===== src/rtl/temp_avg_pkg.sv =====
// Shared types and helpers for the temperature moving-average stage.
package temp_avg_pkg;

    localparam int TEMP_W         = 6;
    localparam int LOG2_N_DEFAULT = 3;
    // Widest running sum over the legal window depths (LOG2_N up to 6).
    localparam int SUM_MAX_W      = TEMP_W + 6;

    typedef logic [TEMP_W-1:0] temp_t;

    // Divide by 2**log2n, rounding halves up.
    function automatic temp_t round_shift(input logic [SUM_MAX_W-1:0] sum, input int log2n);
        logic [SUM_MAX_W:0] t;
        t = {1'b0, sum} + ((SUM_MAX_W+1)'(1) << (log2n - 1));
        return temp_t'(t >> log2n);
    endfunction

endpackage


===== src/rtl/temp_sample_ring.sv =====
// N-entry circular sample buffer; presents the entry about to be overwritten.
module temp_sample_ring
    import temp_avg_pkg::*;
#(
    parameter int LOG2_N = LOG2_N_DEFAULT
) (
    input  logic              clk,
    input  logic              rst_n,
    input  logic              clear,
    input  logic              wr_en,
    input  logic [TEMP_W-1:0] wr_data,
    output logic [TEMP_W-1:0] rd_data
);

    localparam int N = 1 << LOG2_N;

    logic [TEMP_W-1:0] mem_q [N];
    logic [LOG2_N-1:0] wr_ptr_q;
    logic [LOG2_N-1:0] wr_ptr_d;

    always_comb begin
        wr_ptr_d = wr_ptr_q;
        if (clear) begin
            wr_ptr_d = '0;
        end else if (wr_en) begin
            wr_ptr_d = wr_ptr_q + 1'b1;
        end
    end

    always_ff @(posedge clk or negedge rst_n) begin
        if (!rst_n) begin
            wr_ptr_q <= '0;
        end else begin
            wr_ptr_q <= wr_ptr_d;
        end
    end

    // Contents are meaningless until written, so the array carries no reset.
    always_ff @(posedge clk) begin
        if (wr_en) begin
            mem_q[wr_ptr_q] <= wr_data;
        end
    end

    assign rd_data = mem_q[wr_ptr_q];

endmodule


===== src/rtl/temp_window_avg.sv =====
// Sliding-window rounded average of temperature samples for the display decoder.
module temp_window_avg
    import temp_avg_pkg::*;
#(
    parameter int LOG2_N = LOG2_N_DEFAULT
) (
    input  logic              clk,
    input  logic              rst_n,
    input  logic              clear,
    input  logic              sample_valid,
    input  logic [TEMP_W-1:0] sample,
    output logic [TEMP_W-1:0] avg,
    output logic              avg_valid,
    output logic              filled
);

    // Handshake: sample_valid has no ready; every edge with sample_valid high and
    // clear low accepts one sample. avg_valid pulses for one cycle per accepted
    // sample once the window is full and is never held off.

    localparam int N     = 1 << LOG2_N;
    localparam int CNT_W = LOG2_N + 1;
    localparam int SUM_W = TEMP_W + LOG2_N;

    logic [CNT_W-1:0]  count_q, count_d;
    logic [SUM_W-1:0]  sum_q, sum_d;
    temp_t             avg_q, avg_d;
    logic              avg_valid_q, avg_valid_d;
    logic              filled_q, filled_d;
    logic              accept;
    logic              full;
    logic [TEMP_W-1:0] ring_rd;
    logic [TEMP_W-1:0] oldest;

    assign accept = sample_valid & ~clear;
    assign full   = (count_q == CNT_W'(N));

    temp_sample_ring #(.LOG2_N(LOG2_N)) u_ring (
        .clk     (clk),
        .rst_n   (rst_n),
        .clear   (clear),
        .wr_en   (accept),
        .wr_data (sample),
        .rd_data (ring_rd)
    );

    // Until the window is full the slot being written never contributed to sum.
    assign oldest = full ? ring_rd : '0;

    always_comb begin
        count_d     = count_q;
        sum_d       = sum_q;
        avg_d       = avg_q;
        avg_valid_d = 1'b0;
        if (clear) begin
            count_d = '0;
            sum_d   = '0;
            avg_d   = '0;
        end else if (sample_valid) begin
            sum_d = sum_q + SUM_W'(sample) - SUM_W'(oldest);
            if (!full) begin
                count_d = count_q + 1'b1;
            end
            if (count_d == CNT_W'(N)) begin
                avg_d       = round_shift(SUM_MAX_W'(sum_d), LOG2_N);
                avg_valid_d = 1'b1;
            end
        end
        filled_d = (count_d == CNT_W'(N));
    end

    always_ff @(posedge clk or negedge rst_n) begin
        if (!rst_n) begin
            count_q     <= '0;
            sum_q       <= '0;
            avg_q       <= '0;
            avg_valid_q <= 1'b0;
            filled_q    <= 1'b0;
        end else begin
            count_q     <= count_d;
            sum_q       <= sum_d;
            avg_q       <= avg_d;
            avg_valid_q <= avg_valid_d;
            filled_q    <= filled_d;
        end
    end

    assign avg       = avg_q;
    assign avg_valid = avg_valid_q;
    assign filled    = filled_q;

endmodule

===== config.mk =====
export PLATFORM = asap7
export DESIGN_NAME = temp_window_avg
export DESIGN_NICKNAME = d
export VERILOG_FILES = /design/src/rtl/temp_avg_pkg.sv /design/src/rtl/temp_sample_ring.sv /design/src/rtl/temp_window_avg.sv
export SDC_FILE = /design/constraint.sdc
export NUM_CORES = 1
export LEC_CHECK = 0
export ABC_AREA = 0
export BUFFER_PORTS_ARGS = -buffer_cell BUFx4_ASAP7_75t_R
export CORE_ASPECT_RATIO = 1.75
export CORE_MARGIN = 1
export CORE_UTILIZATION = 55
export CORNER = BC
export DETAILED_ROUTE_END_ITERATION = 10
export PLACE_DENSITY = 0.8
export RECOVER_POWER = 50
export REMOVE_ABC_BUFFERS = 1
export SLEW_MARGIN = 20
export SYNTH_ARGS = -nofsm -noshare
export SYNTH_HDL_FRONTEND = slang
export SYNTH_SLANG_ARGS = --single-unit
export TNS_END_PERCENT = 30

===== constraint.sdc =====
# times in ps, capacitances in fF
create_clock -name clk -period 720 [get_ports clk]
set_clock_uncertainty 15 [all_clocks]
set_input_delay 144 -clock clk [delete_from_list [all_inputs] [get_ports clk]]
set_output_delay 144 -clock clk [all_outputs]
set_load 1 [all_outputs]

After elaboration in Yosys (flattened, before gate mapping):

Memory sizes are Yosys's and may differ from the RTL's.
Index checks and enable logic that the tools add are counted.
W data, S select, Z words.

* input port bits: 10
* bits in registers: 24
* memories kept: 1
* word-level logic and storage cells: 39
* output and inout bits: 8
* RAM bits: 48

Memories
* u_ring.mem_q: words 8, width 6, rd ports 1, clocked after memory_dff 0, wr ports 1, RTL line temp_sample_ring.sv:17 `logic [TEMP_W-1:0] mem_q [N];`

* bitwise operators: 2
* equal/unequal tests: 3
* mux-type cells: 18
* $add $sub $neg: 5
* reduce and logical (&&, ||, !) cells: 4

Operators by type and width (number)
* $mux W6: 4
* $mux W4: 5
* $mux W9: 2
* $eq A4 B4 Y1 const B: 3
* $add A9 B3 Y9 const B: 1
* $add A9 B6 Y9: 1
* $sub A9 B6 Y9: 1
* $mux W3: 2
* $reduce_bool A2 Y1: 3
* $mux W1: 5
* $add A4 B1 Y4 const B: 1
* $add A3 B1 Y3 const B: 1
* $reduce_and A2 Y1: 1
* $and A1 B1 Y1: 1
* $not A1 Y1: 1

Logic depth before layout (Yosys ltp):

Gate-level depths: netlist of the first run.

* word-level depth: 8
* mapped depth: 17
* mapped depth without buffers: 15

Modules after synthesis:

Synthesis of the first run repeated with hierarchy kept, for this count alone.

* cells, all modules: 440
* area total of the unflattened synthesis: 59.545 um2

By module, submodules not included
* temp_sample_ring: instances 1, cells an instance 255, area each 34.773 um2
* temp_window_avg: instances 1, cells an instance 185, area each 24.771 um2

Least setup slack after synthesis of the first run:

No wires, ideal clock.

* path type: flip-flop to flip-flop
* from: register u_ring.wr_ptr_q[0]
* to: register avg_q[4] (netlist: avg[4])
* clock period less this slack: 462.3 ps
* required time: 699.3 ps
* path slack: 257.7 ps
* cell stages (with the launch flop): 18
* arrival: 441.6 ps
* cell sequence: DFFASRHQNx1 -> BUFx3 -> BUFx3 -> BUFx2 -> NAND2x1 -> OA211x2 -> OR3x1 -> AND3x1 -> FAx1 -> FAx1 -> FAx1 -> INVx1 -> MAJx2 -> MAJx2 -> XOR2x2 -> OR3x2 -> XOR2x1 -> AO32x1

* longest elaborated chain between the ends: 7

Ends and longest elaborated chain
* start, declared: RTL line temp_sample_ring.sv:18 `logic [LOG2_N-1:0] wr_ptr_q;`
* start signal, assigned: RTL line temp_sample_ring.sv:34 `wr_ptr_q <= wr_ptr_d;`
* $mem_v2 Z8 W6
* $mux W6: RTL line temp_window_avg.sv:48 `assign oldest = full ? ring_rd : '0;`
* $sub A9 B6 Y9: RTL line temp_window_avg.sv:60 `sum_d = sum_q + SUM_W'(sample) - SUM_W'(oldest);`
* $add A9 B3 Y9: RTL line temp_avg_pkg.sv:14 `t = {1'b0, sum} + ((SUM_MAX_W+1)'(1) << (log2n - 1));`
* $mux W6: RTL line temp_window_avg.sv:64 `if (count_d == CNT_W'(N)) begin`
* $mux W6: RTL line temp_window_avg.sv:59 `end else if (sample_valid) begin`
* $mux W6: RTL line temp_window_avg.sv:55 `if (clear) begin`
* end signal, assigned: RTL line temp_window_avg.sv:82 `avg_q <= avg_d;`
* end, declared: RTL line temp_window_avg.sv:27 `temp_t avg_q, avg_d;`

No other way between the ends. The select of a mux whose other input is x is not followed.
A chain may end at the register's enable or synchronous reset.

Worst setup path in the final report of the first run:

* from: register u_ring.wr_ptr_q[1]
* to: register avg_q[4] (netlist: avg[4])

Same word-level chain as after synthesis.

==> results of run 1 <==
-- per-stage QoR --
stage	hold WS, ps	util	area [um2]	power [uW]
2_1_floorplan	28.7	-	56.6	327
3_3_place_gp	29.7	0.604	61.3	341
3_5_place_dp	30.1	0.604	61.3	343
4_1_cts	30.4	0.621	63.0	443
5_1_grt	31.6	0.620	62.9	455
6_report	30.3	0.620	62.9	442
-- critical path, stage by stage (launching register included) --
cell and delay (ps):
DFFASRHQNx1 77, INVx1 51, OA211x2 48, OR3x1 21, AND3x1 13, INVx1 9, FAx1 111, MAJx2 51
MAJx2 22, XOR2x2 25, OR3x2 31, XOR2x1 19, AO32x1 24
-- worst paths after layout --
| kind | start | endpoint | slack, ps | depth (start not counted) |
|---|---|---|---|---|
| setup / recovery | u_ring.wr_ptr_q[1] | avg[4] | 192 | 12 |
| hold / removal | u_ring.mem_q[3][0] | u_ring.mem_q[3][0] | 30 | 2 |
| setup reg to reg | u_ring.wr_ptr_q[1] | avg[4] | 192 | 12 |
| hold reg to reg | u_ring.mem_q[3][0] | u_ring.mem_q[3][0] | 30 | 2 |
| max in group asynchronous | rst_n | u_ring.wr_ptr_q[2] | 583 | 1 |
| min in group asynchronous | rst_n | count_q[2] | 91 | 1 |
-- placed cells by master (no fill, tap or decap), types with 11 or more instances in the layout --
cell and count:
TIEHIx1 24, INVx1 60, DFFHQNx1 48, OR3x1 28, DFFASRHQNx1 24, BUFx4 24, OA21x2 42, NOR2x1 15
OA211x2 33, NAND2x1 76, AND2x2 11, AO21x1 13
-- sequential cells by signal, indices dropped and copies added (netlist names) --
name / cells
u_ring.mem_q: 48
u_ring.wr_ptr_q: 3
sum_q: 9
filled: 1
avg: 6
count_q: 4
avg_valid: 1
-- report_power, final --
part	internal, uW	total (uW)	switching [uW]
Combinational	83.5	153	69.6
Clock	50.7	103	52.7
Sequential	168	186	18.3
Total	302	442	141
-- cells by family after synthesis --
| family | share of synthesized area |
|---|---|
| XOR/XNOR | 0.0510 |
| adder cells (fa/ha/maj) | 0.0317 |
| other | 0.000761 |
| buffers and inverters | 0.0791 |
| flip-flops | 0.402 |
| AND/OR/NAND/NOR | 0.237 |
| AO/OA/AOI/OAI | 0.199 |
-- metal layers --
metal	GRT usage	up-vias	wire, um
M3	0.187	122	536
M2	0.152	1980	332
M4	0.0196	16	48
M1	-	1471	-
M7	0	-	0
M6	0	0	0
M5	0.0242	0	16
-- final cells by class --
class / instances / area, um2
clock buffers: 14 / 1.53
flip-flops and latches: 72 / 23.1
fillers: 551 / 38.5
multi-input cells: 285 / 29.8
clock inverters: 2 / 0.146
repair buffers: 18 / 1.82
inverters: 60 / 2.62
well taps: 98 / 2.86
tie cells: 24 / 1.05
==> flow_metrics.tcl, run 1 <==
set metrics [dict create \
    period_minus_slack_ps 528 \
    post_cts_resized 0 \
    postSynthAreaPerCell_um2 0.130 \
    ys_top_cells_by_area "DFFHQNx1 24%, DFFASRHQNx1 16%, NAND2x1 12%, OA21x2 7.5%, OA211x2 6.7%" \
    gr-total-overflow 0 \
    io_pins 18 \
    report.final.slew_viol_count 0 \
    crit_arrival_ps 555 \
    final_cells 573 \
    finalSetupViolations 0 \
    clock.fmax_mhz 1900 \
    gp_congestion 0.555 \
    vias 3589 \
    rows 49 \
    cp_data_required_time_ps 748 \
    async_flop_share 0.333 \
    drt-total-wl_um 933 \
    p_leak_uw 0.0368 \
    mappedNetlistArea_um2 57.5 \
    grt_pass1_wl_mm 1.57 \
    cts_root_buf "BUFx4" \
    critPathKind "reg2reg" \
    die_y_um 15.5 \
    die_x_um 9.73 \
    fp.dieArea_um2 151 \
    syn_inst 442 \
    yosys_register_bits 72 \
    dp_slack_ps 200 \
    cts_setup_buffers 0 \
    synthDistinctLibCells 36 \
    core_um2 101 \
    grt_use_total 0.0799 \
    cp-start-kind "flop" \
    area_growth_pct 9.46 \
    cts_tree "built" \
    status "finished, final reports clean" \
    cts_max_level 3 \
    avgRoutedWirePerCell_um 1.63 \
    finalNetCount 487 \
    synth.top_cell.area_share 0.243 \
    drt_iter0_markers 51 \
    rsz0062_at_grt "false" \
    cts.sinks 72 \
    vias_per_cell 6.26 \
    grt_max_degree 54 \
    hold_class "reg2reg" \
    clk_pin_slew_worst_paths_ps 17 \
    final_hold_viol_count 0 \
    clk_latency_ps 47 \
    fin_crit_sh 0.733 \
    port_buffers 17 \
    synth-seq-area-share 0.402 \
    fin_ws_ps 192 \
    synth_commonest_cells "76 x NAND2x1, 60 x INVx1, 48 x DFFHQNx1" \
    end_kind "flop" \
    first_pass_iters 3 \
    ant_nets 0 \
    antenna_cells 0 \
    ctsHoldBuffers 0 \
    yosysMostFrequentCell "NAND2x1" \
    drive_gt1_frac 0.305 \
    maxCapViolCount 0 \
    peakVddDrop_mv 1.59 \
    slew_headroom 0.521 \
    place_inst 557 \
    yosys_warnings 1 \
    dp_hpwl_um 698 \
    p_per_area_nw_per_um2 7030 \
    fin_setup_tns_ps 0 \
    synth_top_area_cell "DFFHQNx1" \
    initial_core_util 0.567 \
    clockBufferDepth 2 \
    grt_pass1_vias 3403 \
    drc 0 \
    path_max_fanout 19 \
    worst_slew_pin_slew_ps 153 \
    synth_ff_type "DFFHQNx1" \
    numCtsBuffers 9 \
]
(Power assumes the default switching activity.)
==> run 2: changes to the inputs <==
--- a/config.mk
+++ b/config.mk
@@ -5,14 +5,14 @@
 export SDC_FILE = /design/constraint.sdc
 export NUM_CORES = 1
 export LEC_CHECK = 0
-export ABC_AREA = 0
+export ABC_AREA = 1
 export BUFFER_PORTS_ARGS = -buffer_cell BUFx4_ASAP7_75t_R
 export CORE_ASPECT_RATIO = 1.75
 export CORE_MARGIN = 1
 export CORE_UTILIZATION = 55
 export CORNER = BC
 export DETAILED_ROUTE_END_ITERATION = 10
-export PLACE_DENSITY = 0.8
+export PLACE_DENSITY = 0.83
 export RECOVER_POWER = 50
 export REMOVE_ABC_BUFFERS = 1
 export SLEW_MARGIN = 20
==> constraint.sdc (replaced) <==
# times in ps, capacitances in fF
create_clock -name clk -period 460 [get_ports clk]
set_clock_uncertainty 15 [all_clocks]
set_input_delay 92 -clock clk [delete_from_list [all_inputs] [get_ports clk]]
set_output_delay 92 -clock clk [all_outputs]
set_load 1 [all_outputs]
==> run 2 against run 1 <==
  * Global-route usage is 1.0 points higher
  * Non-clock buffer count increased by 9
  * Count of clock-buffer cells in the layout grew 2
  * Cell count down 1.9%
  * Hold slack worse by 5.5 ps
  * Total power increased by 94%
  * Synthesized cell count down 5.4%
  * Maximum frequency grew 19%
  * Critical path type unchanged
  * Critical endpoint is now avg[5]
==> flow_metrics.tcl, run 2 <==
set metrics [dict create \
    largest_register_ffs 48 \
    drc 0 \
    grt_pass1_vias 3458 \
    vias_per_cell 6.50 \
    final_common_cell "AO21x1" \
    rsz0062_at_grt "false" \
    grt_use_total 0.0900 \
    clockBufferDepth 2 \
    finalSetupViolations 0 \
    cts_root_buf "BUFx4" \
    drive_gt1_frac 0.234 \
    cts_max_level 3 \
    clock.fmax_mhz 2250 \
    regArea_um2 23.1 \
    final_hold_viol_count 0 \
    avgRoutedWirePerCell_um 1.79 \
    end_kind "flop" \
    first_pass_iters 3 \
    crit_arrival_ps 463 \
    drt_iter0_markers 56 \
    dpl-instance-area_um2 60.4 \
    numCtsBuffers 9 \
    io_pins 18 \
    stdcell_area_um2 63.4 \
    clk_pin_slew_worst_paths_ps 18 \
    yosys_register_bits 72 \
    syn_inst 418 \
    mappedNetlistArea_um2 55.6 \
    m2_length_um 325 \
    yosysMostFrequentCell "AO21x1" \
    fin_setup_tns_ps 0 \
    die_y_um 15.3 \
    ctsHoldBuffers 0 \
    maxCapViolCount 0 \
    core_um2 98.0 \
    cp-start-kind "flop" \
    p_leak_uw 0.0366 \
    num-fill-cells 515 \
    gr-total-overflow 0 \
    critPathKind "reg2reg" \
    rows 48 \
    report.final.slew_viol_count 0 \
    p_per_area_nw_per_um2 13600 \
    dp_hpwl_um 763 \
    gp_congestion 0.564 \
    yosys_warnings 1 \
    drt-total-wl_mm 1.01 \
    power.total_uw 860 \
    port_buffers 17 \
    grt_pass1_wl_mm 1.63 \
    synth-seq-area-share 0.415 \
    synth_top_area_cell "DFFHQNx1" \
    top_register "u_ring.mem_q" \
    ys_top_cells_by_area "DFFHQNx1 25%, DFFASRHQNx1 16%, AO21x1 12%, NOR2x1 9.9%, OA21x2 3.7%" \
    synth.top_cell.area_share 0.252 \
    final_cells 562 \
    postSynthAreaPerCell_um2 0.133 \
    area_growth_pct 14.1 \
    fp.dieArea_um2 147 \
    synth_commonest_cells "75 x AO21x1, 63 x NOR2x1, 48 x DFFHQNx1" \
    period_minus_slack_ps 444 \
    dp_slack_ps -11.7 \
    fin_ws_ps 16.1 \
    vias 3651 \
    ant_nets 0 \
    synthDistinctLibCells 34 \
    synth_ff_type "DFFHQNx1" \
    cp_data_required_time_ps 479 \
    grt_max_degree 25 \
    status "finished, final reports clean" \
    clk_latency_ps 48 \
    place_inst 543 \
    hold_class "reg2reg" \
    post_cts_resized 0 \
    slew_headroom 0.717 \
    path_max_fanout 13 \
    cts.sinks 72 \
    die_x_um 9.60 \
    mostFrequentLayoutCells "75 x AO21x1, 64 x NOR2x1, 48 x DFFHQNx1, 44 x INVx1, 25 x BUFx4" \
    fin_crit_sh 0.965 \
    async_flop_share 0.333 \
    finalNetCount 478 \
    antenna_cells 0 \
    cts_tree "built" \
    initial_core_util 0.567 \
    dr_wl_m4_um 53 \
    multiInputGateArea_um2 28.6 \
    worst_slew_pin_slew_ps 90.5 \
    wl_m3_um 600 \
    peakVddDrop_mv 3.23 \
]
run 2: worst max-delay path, stage by stage (launching register included):
cell,delay [ps]
DFFASRHQNx1,52
INVx4,13
NAND2x2,23
INVx1,16
AO221x1,24
OA211x2,24
FAx1,51
FAx1,43
FAx1,58
BUFx3,20
OAI21x1,11
AOI21x1,18
NAND2x2,12
NOR2x2,12
NAND2x2,10
INVx3,9
NOR2x2,7
OAI21x1,9
run 2: area by class of cell:
type / instances / share of cell area
Timing Repair Buffer: 27 / 0.0407
Sequential cell: 72 / 0.364
Tap cell: 96 / 0.0441
Inverter: 51 / 0.0382
Clock buffer: 16 / 0.0444
Tie cell: 24 / 0.0166
Multi-Input combinational cell: 276 / 0.452
run 2: metrics by stage:
| step | util | hold slack [ps] |
|---|---|---|
| 3_5_place_dp | 0.617 | 24.3 |
| 4_1_cts | 0.647 | 24.7 |
| 6_report | 0.647 | 24.8 |
| 3_3_place_gp | 0.617 | 24.1 |
| 2_1_floorplan | - | 22.9 |
| 5_1_grt | 0.647 | 25.9 |
run 2: final timing paths:
check | cells after the start | startpoint | to | slack, ps
worst max-delay path | 17 | u_ring.wr_ptr_q[0] | avg[5] | 16
worst min-delay path | 1 | avg[4] | avg[4] | 25
worst max register to register | 17 | u_ring.wr_ptr_q[0] | avg[5] | 16
worst min register to register | 1 | avg[4] | avg[4] | 25
max in group asynchronous | 1 | rst_n | sum_q[3] | 372
min in group asynchronous | 1 | rst_n | filled | 39
run 2: logic make-up (layout without fill, tap and decap cells):
| kind of cell | count (synthesis) | count (layout) | synth area share |
|---|---|---|---|
| AOI/OAI and AO/OA | 140 | 140 | 0.258 |
| other | 1 | 24 | 0.000787 |
| buffers and inverters | 69 | 94 | 0.0674 |
| DFF | 72 | 72 | 0.415 |
| adders and majority gates | 9 | 9 | 0.0304 |
| and+or+nand+nor | 117 | 117 | 0.199 |
| xor gates and xnor gates | 10 | 10 | 0.0288 |
run 2: where the power goes:
group	total, uW	switching (uW)	internal (uW)
clock	251	88.2	163
sequential	317	35.7	281
combinational	292	150	142
total	860	274	586
run 2: per-layer routing:
layer,track usage,up-vias,share of wire
M1,-,1426,-
M2,0.162,2057,0.32
M3,0.217,146,0.60
M4,0.0192,22,0.053
M5,0.0321,0,0.028
M6,0,0,0
M7,0,-,0
run 2: timing repair:
item / in CTS / in global routing
pin swaps: 1 / 2
setup buffers: 2 / 1
hold endpoints to repair: 0 / 0
endpoints found under the setup margin: 2 / 3
==> run 3: changes to the inputs <==
--- a/config.mk
+++ b/config.mk
@@ -13,7 +13,7 @@
 export CORNER = BC
 export DETAILED_ROUTE_END_ITERATION = 10
 export PLACE_DENSITY = 0.83
-export RECOVER_POWER = 50
+export RECOVER_POWER = 100
 export REMOVE_ABC_BUFFERS = 1
 export SLEW_MARGIN = 20
 export SYNTH_ARGS = -nofsm -noshare
==> run 3 against run 2 <==
  * Sequential share of layout area about the same
  * Maximum frequency about the same
  * Non-clock buffer count is the same
  * Register-to-register slack about the same
  * Design area is essentially flat
  * Die area unchanged
  * Clock power hardly changed
  * Cell count is the same
  * Sequential power about the same
  * Sequential cell count unchanged
  * Setup slack improved by 0.079 ps
  * Count of clock-buffer cells in the layout did not move
  * Largest power group unchanged
  * Highest routed layer unchanged
==> flow_metrics.tcl, run 3 (same netlist as run 2, synthesis figures left out) <==
set metrics [dict create \
    status "finished, final reports clean" \
    fin_crit_sh 0.965 \
    period_minus_slack_ps 444 \
    finalNetCount 478 \
    initial_core_util 0.567 \
    p_comb_frac 0.340 \
    largest_register_ffs 48 \
    multiInputGateArea_um2 28.6 \
    regArea_um2 23.1 \
    end_kind "flop" \
    grt_use_total 0.0900 \
    seqPwrFrac 0.368 \
    cp-start-kind "flop" \
    hold_class "reg2reg" \
    vias_per_cell 6.51 \
    final_util 0.647 \
    antenna_cells 0 \
    cts_tree "built" \
    sw_frac_of_total 0.319 \
    cp_data_required_time_ps 479 \
    final_common_cell "AO21x1" \
    p_int_uw 586 \
    cts_root_buf "BUFx4" \
    crit_arrival_ps 463 \
    rows 48 \
    avgRoutedWirePerCell_um 1.79 \
    critPathKind "reg2reg" \
    rsz0062_at_grt "false" \
    drt_iter0_markers 60 \
    first_pass_iters 3 \
    grt_util_m3 0.217 \
    final_hold_viol_count 0 \
    core_um2 98.0 \
    port_buffers 17 \
    numCtsBuffers 9 \
    clk_latency_ps 48 \
    maxCapViolCount 0 \
    dpl-instance-area_um2 60.4 \
    top_usage_layer "M3" \
    p_leak_uw 0.0366 \
    cts_max_level 3 \
    p_per_area_nw_per_um2 13600 \
    slew_headroom 0.717 \
    io_pins 18 \
    m2_usage 0.162 \
    path_max_fanout 13 \
    cts.sinks 72 \
    drive_gt1_frac 0.234 \
    drc 0 \
    crit_start "u_ring.wr_ptr_q[0]" \
    grt_pass1_wl_mm 1.63 \
    grt_pass1_vias 3458 \
    vias 3656 \
    clkPwrFrac 0.292 \
    num-fill-cells 514 \
    fp.dieArea_um2 147 \
    switchingPower_uw 274 \
    m4_usage 0.0192 \
    hp-start "avg[4]" \
    stdcell_area_um2 63.4 \
    ant_nets 0 \
    clock.fmax_mhz 2250 \
    mostFrequentLayoutCells "75 x AO21x1, 64 x NOR2x1, 48 x DFFHQNx1, 44 x INVx1, 25 x BUFx4" \
    post_cts_resized 0 \
    clk_pin_slew_worst_paths_ps 18 \
    finalSetupViolations 0 \
    top_register "u_ring.mem_q" \
    gr-total-overflow 0 \
    report.final.slew_viol_count 0 \
    clockBufferDepth 2 \
    area_growth_pct 14.0 \
    die_y_um 15.3 \
    worst_slew_pin_slew_ps 90.6 \
    die_x_um 9.60 \
    ctsHoldBuffers 0 \
    peakVddDrop_mv 3.23 \
    dp_hpwl_um 763 \
    gp_congestion 0.564 \
    drt-total-wl_mm 1.01 \
    rr_startpoint "u_ring.wr_ptr_q[0]" \
    fin_setup_tns_ps 0 \
    grt_max_degree 25 \
]
[run 3: cell type report]
type	instances	area share
well taps	96	0.0442
tie cells	24	0.0166
multi-input cells	276	0.452
flip-flops and latches	72	0.364
repair buffers	27	0.0405
inverters	51	0.0382
clock buffers	16	0.0444
[run 3: critical path, cell delays in order (launching register included)]
cell,delay [ps]
DFFASRHQNx1,52
INVx4,13
NAND2x2,23
INVx1,16
AO221x1,24
OA211x2,24
FAx1,51
FAx1,43
FAx1,58
BUFx3,20
OAI21x1,11
AOI21x1,18
NAND2x2,12
NOR2x2,12
NAND2x2,10
INVx3,9
NOR2x2,7
OAI21x1,9
[run 3: metal layers]
layer / part of all wire / vias to the layer above / routed length (um)
M7: 0 / - / 0
M1: - / 1426 / -
M4: 0.054 / 22 / 54
M6: 0 / 0 / 0
M5: 0.028 / 0 / 28
M2: 0.32 / 2059 / 324
M3: 0.60 / 149 / 601
[run 3: power groups by stage]
stage / Sequential [uW] / Combinational, uW / Clock [uW]
after detailed placement: 324 / 286 / 0
after CTS: 317 / 290 / 252
after floorplan: 320 / 256 / 0
after global routing: 319 / 305 / 258
final: 317 / 292 / 251
after global placement: 324 / 283 / 0
[run 3: final timing paths]
kind / to / slack, ps / cells past startpoint
hold / removal: avg[4] / 25 / 1
max in group asynchronous: sum_q[3] / 372 / 1
min in group asynchronous: filled / 39 / 1
setup / recovery: avg[5] / 16 / 17
setup reg to reg: avg[5] / 16 / 17
hold reg to reg: avg[4] / 25 / 1
[run 3: timing repair]
item / in CTS / in global routing
pin swaps: 1 / 2
setup buffers: 2 / 1
gates cloned: 0 / 0
endpoints found under the setup margin: 2 / 3
[run 3: per-stage QoR]
step | worst slack [ps] | power [uW] | std cells | hold slack, ps
6_report | 16.2 | 860 | 562 | 24.8
5_1_grt | 2.03 | 882 | 562 | 25.9
4_1_cts | 2.17 | 858 | 561 | 24.7
3_5_place_dp | -11.7 | 610 | 543 | 24.3
3_3_place_gp | 1.55 | 607 | 543 | 24.1
2_1_floorplan | -17.2 | 576 | 423 | 22.9
